===== src/rtl/serial_negator_16_bit.sv =====
// Bit-serial 16-bit negator: ones' complement (~x) or two's complement (-x),
// one bit per clock, LSB first, with a single registered result update.
module serial_negator_16_bit (
  input  logic        clk,
  input  logic        rst,
  input  logic        start,
  input  logic        mode,
  input  logic [15:0] x,
  output logic [15:0] y,
  output logic        busy,
  output logic        done,
  output logic        overflow
);

  typedef enum logic [1:0] {
    IDLE  = 2'd0,
    SHIFT = 2'd1,
    DONE  = 2'd2
  } state_t;

  state_t      state;
  state_t      state_next;
  logic [15:0] sr;
  logic [3:0]  cnt;
  logic        carry;
  logic        ovf_pending;
  logic        b;
  logic        res_bit;
  logic        last_bit;

  // Two's complement is ~x plus a carry-in of 1; ones' complement is carry-in 0.
  assign b        = ~sr[0];
  assign res_bit  = b ^ carry;
  assign last_bit = (cnt == 4'd15);

  assign busy = (state == SHIFT);
  assign done = (state == DONE);

  // NOTE: every variable gets a default before the case so no latch is inferred.
  always_comb begin
    state_next = state;
    case (state)
      IDLE:    if (start) state_next = SHIFT;
      SHIFT:   if (last_bit) state_next = DONE;
      DONE:    state_next = IDLE;
      default: state_next = IDLE;
    endcase
  end

  // NOTE: sequential state uses non-blocking assignments so all registers
  // update together from pre-edge values.
  always_ff @(posedge clk) begin
    if (rst) begin
      state       <= IDLE;
      sr          <= '0;
      cnt         <= '0;
      carry       <= 1'b0;
      ovf_pending <= 1'b0;
      y           <= '0;
      overflow    <= 1'b0;
    end else begin
      state <= state_next;
      case (state)
        IDLE: begin
          if (start) begin
            sr          <= x;
            cnt         <= '0;
            carry       <= mode;
            // Flag is taken from the operand as captured, not the live input.
            ovf_pending <= mode && (x == 16'h8000);
          end
        end
        SHIFT: begin
          sr    <= {res_bit, sr[15:1]};
          carry <= b & carry;
          cnt   <= cnt + 4'd1;
          if (last_bit) begin
            y        <= {res_bit, sr[15:1]};
            overflow <= ovf_pending;
          end
        end
        default: ;
      endcase
    end
  end

endmodule

===== config.mk =====
export PLATFORM = ihp-sg13g2
export DESIGN_NAME = serial_negator_16_bit
export DESIGN_NICKNAME = d
export VERILOG_FILES = /design/src/rtl/serial_negator_16_bit.sv
export SDC_FILE = /design/constraint.sdc
export NUM_CORES = 1
export LEC_CHECK = 0
export BUFFER_PORTS_ARGS = -buffer_cell sg13g2_buf_2
export CAP_MARGIN = 20
export CORE_UTILIZATION = 55
export CTS_BUF_LIST = sg13g2_buf_8 sg13g2_buf_16
export CTS_CLUSTER_DIAMETER = 60
export CTS_CLUSTER_SIZE = 5
export DETAILED_ROUTE_END_ITERATION = 8
export PLACE_DENSITY_LB_ADDON = 0.12
export SYNTH_ARGS = -nofsm -noshare
export SYNTH_HDL_FRONTEND = slang
export SYNTH_SLANG_ARGS = --single-unit

===== constraint.sdc =====
create_clock -name clk -period 2.3 [get_ports clk]
set_input_delay 0 -clock clk [delete_from_list [all_inputs] [get_ports clk]]
set_output_delay 0 -clock clk [all_outputs]
set_load 0.02 [all_outputs]

# ---- Yosys cells after proc, flatten, opt, wreduce, memory -nomap -nowiden
# Index checks and enable logic that the tools add are counted.
dict set report word_totals {
  regBits 41
  input_bits 20
  output_inout_bits 19
  wordCells 33
}
dict set report classes {
  n_addsub 1
  eq_ne 6
  n_mux 9
  n_bitwise 3
  n_reduce_logical 7
}
# op n
set ops {}
lappend ops {{$pmux 16 s2} 1}
lappend ops {{$eq 16x16->1 const B} 1}
lappend ops {{$mux 16} 1}
lappend ops {{$pmux 4 s2} 1}
lappend ops {{$reduce_and 2->1} 4}
lappend ops {{$add 4x1->4 const B} 1}
lappend ops {{$eq 4x4->1 const B} 1}
lappend ops {{$mux 2} 2}
lappend ops {{$mux 4} 1}
lappend ops {{$pmux 2 s2} 1}
lappend ops {{$eq 2x1->1 const B} 1}
lappend ops {{$eq 2x2->1 const B} 1}
lappend ops {{$logic_not 2->1} 1}
lappend ops {{$ne 2x1->1 const B} 1}
lappend ops {{$ne 2x2->1 const B} 1}
lappend ops {{$pmux 1 s2} 1}
lappend ops {{$reduce_bool 2->1} 1}
lappend ops {{$and 1x1->1} 1}
lappend ops {{$logic_and 1x1->1} 1}
lappend ops {{$mux 1} 1}
lappend ops {{$not 1->1} 1}
lappend ops {{$xor 1x1->1} 1}

# ---- Longest topological paths before layout
# Gate-level depths: netlist of the first run.
dict set report logic_depth {
  word_depth 3
  ltp_mapped 7
  depth_no_buf 4
}

# ---- Worst setup path before layout of the first run
# No wires, ideal clock.
dict set report synth_timing {
  path_type {register to register}
  startpoint {register cnt[1]}
  endpoint {register y[10]}
  t_arrival_ns 0.845
  required_ns 2.171
  path_slack_ns 1.325
  path_stages_with_launch 7
  path_buffers 2
  period_less_slack_ns 0.975
  path_cell_list {dfrbpq_1 -> nand3_1 -> or3_2 -> buf_4 -> buf_4 -> nand2_1 -> a21oi_2}
}
dict set report synth_between {
  elab_chain_len 2
}
# element line_no
set synth_lines {}
lappend synth_lines {{start: declaration} 24} ;# logic [3:0] cnt;
lappend synth_lines {{start signal: assignment} 76} ;# cnt <= cnt + 4'd1;
lappend synth_lines {{$eq 4x4->1} 34} ;# assign last_bit = (cnt == 4'd15);
lappend synth_lines {{$reduce_and 2->1 (no source line)} --}
lappend synth_lines {{end signal: assignment} 78} ;# y <= {res_bit, sr[15:1]};
lappend synth_lines {{end: declaration} 9} ;# output logic [15:0] y,
# Every way passes these cells.
# A chain may end at the register's enable or synchronous reset.

# ---- Worst setup path after layout of the first run
dict set report layout_timing {
  startpoint {register state[0]}
  endpoint {register sr[3]}
}
dict set report layout_between {
  elab_chain_len 3
  elab_cells_between_ends 6
  classes_between {eq/ne: 2; mux: 1; reduce/logical: 3}
}
# element line_no
set layout_lines {}
lappend layout_lines {{start: declaration} 21} ;# state_t state;
lappend layout_lines {{start signal: assignment} 62} ;# state <= state_next;
lappend layout_lines {{$eq 2x1->1 / $logic_not 2->1 (equally long branches)} 63} ;# case (state)
lappend layout_lines {{$reduce_bool 2->1 (no source line) / $ne 2x2->1 (equally long branches)} --}
lappend layout_lines {{$reduce_and 2->1 (no source line)} --}
lappend layout_lines {{end signal: assignment} 74} ;# sr <= {res_bit, sr[15:1]};
lappend layout_lines {{end: declaration} 23} ;# logic [15:0] sr;
# Parallel ways exist; a longest one is shown, timed or not.

==> qor.csv, run 1 <==
metric;value;unit
finalCritPeriodShare;54.15;%
yosys_warnings;1;
r2r_end;sr[3]$_SDFFE_PP0P_;
fp.dieArea;0.01394;mm²
drc;0;
n_tap_cell;0;
finalWorstSetupSlack;1.055;ns
h-tree-depth;3;
rsz0062_at_grt;false;
wl;6554;µm
cts.repair.resized;0;
startpoint;state[0]$_SDFFE_PP0P_;
switching_share;16.64;%
p_sw;0.2677;mW
wl_metal4;151;µm
intPower;1.341;mW
netlist_area;0.003794;mm²
grt_usage;6.925;%
grt_max_degree;9;
die_x;118.1;µm
grt.busiest_layer;Metal2;
drv_fanout;0;
power_leakage;139.6;nW
hold_viol;0;
powerDensity;345.2;mW/mm²
period_minus_slack;1.245;ns
ff_latch_area;0.002009;mm²
max_stage_delay;0.26;ns
synth_comb_area_leader;simple AND/OR/NAND/NOR gates;
maxCapViolCount;0;
worstPathCellList;buf_1, nand2b_1, buf_1, mux2_1, nor2_1, nor3_1;
yosys.area_share.simple;25.63;%
synth_compound_area_share;8.224;%
tns;0;ns
finClkSkew;0.002740;ns
grt_use_metal2;18.18;%
synth_cells;221;
hpwlAfterDp;5182;µm
slowest_stage;nand2b_1;
cts_sinks;41;
grt_pass1_vias;1764;
ys_ff_latch;41;
cpLargestDelayFamily;simple AND/OR/NAND/NOR gates;
setup.worst_path.end;sr[3]$_SDFFE_PP0P_;
fillers;328;
layout.nets;334;
seq_area_frac_synth;52.94;%
core_area;0.006554;mm²
worstPathMaxFanout;8;
crit_buf_inv;2;
r2r_slack;1.05;ns
io_pins;39;
gr-total-overflow;0;
wl_per_cell;20.55;µm
cts_made_buffers;9;
crit_required;2.34;ns
ir_drop;3.349;mV
drt-metal2-wl;3524;µm
syn_area_per_cell;17.17;µm²
place.gp.congestion;0.4799;
setup_viol;0;
status;complete, no violations;
clock.fmax;802.9;MHz
dr.pass1.iters;4;
drive_above_1_share;21.94;%
fin_area;0.004661;mm²
synth_xor_xnor_area_share;0.3826;%
clockRootBuffer;buf_8;
viasPerCell;5.248;
placed_area;0.004394;mm²
path_class;reg -> reg;
placementRows;21;
start_util;57.89;%
tritoncts;done;
slew_viol_final;0;
port_buffers;38;
r2r_cells;6;
grt_pass1_wl;10620;µm
n_antenna_cell;0;
ant_nets;0;
cts_buffer_depth;2;
areaGrowthSynthToFinish;22.86;%
reg2reg_from;state[0]$_SDFFE_PP0P_;
pwr-share-clk;30.6;%
synth.distinct_cells;29;
grt_util_metal4;0;%
die_y;118.1;µm
cts_post_setup_buffers_inserted;0;
metal3_usage;10.49;%
timing.critical_path.arrival;1.28;ns
antenna_found_initial;0;
drt-initial-drc-count;80;
slew_headroom;88.99;%
hold_path_class;in -> reg;
crit_cells;6;
postCtsHoldBufs;1;
start_kind;flip-flop;
dp_slack;1.080;ns
clk_latency;0.17;ns
cts.clk_slew.worst_paths;0.03;ns
tightest_slew;0.2760;ns
synth_mux_area_share;7.652;%
num_vias;1674;
end_kind;flip-flop;
cp_common_cell;buf_1;
pwr-share-comb;6.4;%
multi_input_area;0.001589;mm²
utilization;71.12;%
wl_metal3;2871;µm
seq_power_share;63.0;%
sequential cells by signal (all words and copies together), names as in the netlist:
signal       count
carry            1
sr              16
ovf_pending      1
overflow         1
cnt              4
y               16
state            2
cell families (layout without fill, tap and decap cells):
group                     after synthesis  after routing
AOI/OAI and AO/OA                      27             27
xor gates and xnor gates                1              1
buffers and inverters                  19             77
DFF                                    41             41
muxes                                  16             16
other                                   1             41
and+or+nand+nor                       116            116
cell usage after synthesis:
cell / number / share of area (%)
xnor2_1: 1 / 0.38
or3_2: 1 / 0.38
a21oi_2: 10 / 3.8
nor2_1: 42 / 8.0
or2_1: 1 / 0.24
nand2_2: 10 / 2.9
inv_1: 3 / 0.43
buf_1: 7 / 1.3
a221oi_1: 1 / 0.38
buf_8: 2 / 1.2
o21ai_1: 3 / 0.72
nand3b_1: 2 / 0.67
nand3_1: 2 / 0.48
nor2b_1: 1 / 0.24
nor3_2: 1 / 0.43
dfrbpq_1: 41 / 53
a22oi_1: 2 / 0.57
buf_4: 2 / 0.77
buf_2: 5 / 1.2
nor3_1: 18 / 4.3
nand2b_1: 3 / 0.72
nor2_2: 1 / 0.29
tiehi: 1 / 0.19
nor4_1: 3 / 0.86
mux2_1: 16 / 7.7
a21o_1: 1 / 0.33
a21oi_1: 10 / 2.4
nand4_1: 2 / 0.57
nand2_1: 29 / 5.5
power by group through the flow:
| stage | clock, mW | sequential (mW) | combinational, mW |
|---|---|---|---|
| floorplan | 0 | 1.02 | 0.0753 |
| global placement | 0 | 1.02 | 0.0993 |
| detailed placement | 0 | 1.02 | 0.100 |
| CTS | 0.501 | 1.01 | 0.102 |
| global route | 0.532 | 1.02 | 0.116 |
| finish | 0.492 | 1.01 | 0.103 |
worst reg2reg max path, delay by kind of cell, from the launching register on:
family        cells  stage delay, ns
simple gates      3            0.39
buf+inv           2            0.38
mux               1            0.17
flops             1            0.18
layout make-up:
| type | count | share of cell area [%] |
|---|---|---|
| sequential | 41 | 43.09 |
| multi-input combinational | 160 | 34.10 |
| timing repair buffer | 58 | 10.70 |
| tie | 41 | 6.384 |
| clock buffer | 9 | 4.554 |
| clock inverter | 7 | 0.8174 |
| inverter | 3 | 0.3503 |
worst min path at each step:
stage	end	cells after the start	slack [ns]	startpoint
after floorplan	ovf_pending$_SDFFE_PP0P_	2	0.11	start
after global placement	y[14]$_SDFFE_PP0P_	2	0.16	rst
after detailed placement	y[3]$_SDFFE_PP0P_	2	0.17	rst
after CTS	ovf_pending$_SDFFE_PP0P_	3	0.02	x[15]
after global routing	carry$_SDFFE_PP0P_	3	0.02	mode
final	carry$_SDFFE_PP0P_	3	0.02	mode
metrics by stage:
step           instances  hold slack, ns  power, mW
5_1_grt              319         0.01620      1.664
2_1_floorplan        261          0.1103      1.092
3_5_place_dp         302          0.1677      1.122
6_report             319         0.02446      1.609
4_1_cts              319         0.01616      1.616
3_3_place_gp         302          0.1561      1.122
layer usage:
layer	vias to the layer above	part of all wire [%]
Metal4	2	2.3
Metal1	919	-
Metal5	-	0.092
Metal2	717	54
Metal3	36	44
cells in the final DEF (no fill, tap or decap), types with 3 or more instances in the layout:
cell type	n
o21ai_1	3
a21oi_1	10
tiehi	41
buf_2	38
inv_1	10
buf_1	19
nand2_2	10
nand2b_1	3
mux2_1	16
nor4_1	3
dfrbpq_1	41
nor2_1	42
a21oi_2	10
nor3_1	18
buf_8	9
nand2_1	29
No activity file was read; power rests on OpenSTA's default activity.
==> inputs of run 2 (changes only) <==
==> constraint.sdc (replaced) <==
create_clock -name clk -period 1.2 [get_ports clk]
set_input_delay 0 -clock clk [delete_from_list [all_inputs] [get_ports clk]]
set_output_delay 0 -clock clk [all_outputs]
set_load 0.02 [all_outputs]
==> run 2 against run 1 <==
  * Largest cell class unchanged
  * Global-route usage is 0.26 points higher
  * Highest routed layer is now Metal4
  * Sequential share of layout area is 0.53 points lower
  * Critical endpoint is now y[4]$_SDFFE_PP0P_
  * Register-to-register slack worse by 0.91 ns
  * Combinational power is 97% higher
  * Die area stayed put
  * Critical path depth stayed put
  * Clock skew is 0.00074 ns lower
  * Power is 92% higher
==> qor.csv, run 2 (synthesized netlist as in run 1, its figures left out) <==
metric;value;unit
placed_area;0.004436;mm²
tritoncts;done;
hold_viol;0;
metal3_usage;11.16;%
tns;0;ns
end_kind;flip-flop;
ant_nets;0;
gr-total-overflow;0;
setup_viol;0;
antenna_found_initial;0;
clk_latency;0.17;ns
tightest_slew;0.2155;ns
final_cell_mix;42 x nor2_1, 42 x buf_2, 41 x dfrbpq_1, 41 x tiehi, 29 x nand2_1;
grt_max_degree;9;
cts.clk_slew.worst_paths;0.03;ns
start_util;57.89;%
fillers;321;
port_buffers;38;
cts_made_buffers;9;
place.gp.congestion;0.4791;
layout.nets;339;
fin_area;0.004719;mm²
wl_per_cell;21.18;µm
drt-initial-drc-count;73;
grt_pass1_wl;10990;µm
min_to;carry$_SDFFE_PP0P_;
slew_headroom;91.41;%
wl_metal4;108;µm
io_pins;39;
reg2reg_from;cnt[0]$_SDFFE_PP0P_;
period_minus_slack;1.060;ns
areaGrowthSynthToFinish;24.39;%
worstPathMaxFanout;6;
path_class;reg -> reg;
ir_drop;7.758;mV
wl;6862;µm
drt-metal2-wl;3798;µm
r2r_cells;6;
hold_depth;3;
rsz0062_at_grt;false;
r2r_slack;0.14;ns
r2r_end;y[4]$_SDFFE_PP0P_;
grt_use_metal2;18.49;%
power_leakage;137.7;nW
cts_buffer_depth;2;
worstHoldStart;mode;
die_y;118.1;µm
fp.dieArea;0.01394;mm²
viasPerCell;5.336;
placementRows;21;
grt_pass1_vias;1828;
slew_viol_final;0;
finClkSkew;0.002001;ns
hold_path_class;in -> reg;
clockRootBuffer;buf_8;
reg_top3;sr x16, y x16, cnt x4;
ff_latch_area;0.002009;mm²
finalCritPeriodShare;88.30;%
h-tree-depth;3;
dr.pass1.iters;4;
grt_util_metal4;0;%
crit_required;1.24;ns
hpwlAfterDp;5370;µm
grt.busiest_layer;Metal2;
multi_input_area;0.001589;mm²
wl_metal3;2955;µm
core_area;0.006554;mm²
drc;0;
maxCapViolCount;0;
grt_usage;7.183;%
status;complete, no violations;
powerDensity;654.8;mW/mm²
drv_fanout;0;
timing.critical_path.arrival;1.10;ns
n_tap_cell;0;
num_vias;1729;
start_kind;flip-flop;
clock.fmax;943.8;MHz
drive_above_1_share;23.46;%
die_x;118.1;µm
n_antenna_cell;0;
cts_sinks;41;
-- run 2: cell types whose count changed in the layout (fill, tap and decap cells not counted) --
cell | previous run | this run
buf_1 | 19 | 18
buf_2 | 38 | 42
buf_4 | 0 | 2
-- run 2: critical path: stages, from the launching register on --
cell      delay (ns)
dfrbpq_1        0.22
nand3_1         0.11
buf_4           0.11
or3_2           0.22
buf_1           0.14
nand2_1         0.08
a21oi_2         0.06
-- run 2: layer usage --
layer | up-vias | part of all wire, %
Metal5 | - | 0
Metal4 | 0 | 1.6
Metal3 | 30 | 43
Metal2 | 769 | 55
Metal1 | 930 | -
-- run 2: layout make-up --
type | instances | share of cell area, %
inverters | 3 | 0.3460
clock buffers | 9 | 4.498
multi-input cells | 160 | 33.68
tie cells | 41 | 6.305
clock inverters | 7 | 0.8074
flip-flops and latches | 41 | 42.56
repair buffers | 63 | 11.80
-- run 2: report_power, final --
group          total, mW  switching [mW]  internal (mW)
sequential          1.94          0.0317           1.91
clock              0.943           0.374          0.568
combinational      0.203           0.110         0.0932
total               3.09           0.516           2.57
-- run 2: per-stage QoR --
step                      std cells  hold slack [ns]  util (%)  setup slack [ns]  total power [mW]
after CTS                       323         0.008316     71.76           0.09655             3.102
after floorplan                 261           0.1103         -            0.2254             2.093
final                           324          0.01523     72.01            0.1404             3.090
after detailed placement        306           0.1741     67.69            0.1065             2.157
after global placement          306           0.1726     67.69            0.1458             2.153
after global routing            324          0.02865     72.01           0.05673             3.196
-- run 2: how the worst max path moves through the flow --
stage,from,endpoint,slack [ns]
after floorplan,cnt[1]$_SDFFE_PP0P_,y[10]$_SDFFE_PP0P_,0.23
after global placement,cnt[1]$_SDFFE_PP0P_,y[5]$_SDFFE_PP0P_,0.15
after detailed placement,cnt[0]$_SDFFE_PP0P_,y[4]$_SDFFE_PP0P_,0.11
after CTS,cnt[0]$_SDFFE_PP0P_,y[4]$_SDFFE_PP0P_,0.1
after global routing,state[0]$_SDFFE_PP0P_,sr[2]$_SDFFE_PP0P_,0.06
final,cnt[0]$_SDFFE_PP0P_,y[4]$_SDFFE_PP0P_,0.14
-- run 2: repair_timing --
item,4_1_cts,5_1_grt
setup endpoints to repair,0,5
resized for setup,0,1
hold endpoints to repair,2,0
hold buffers,1,0
setup buffers,0,1
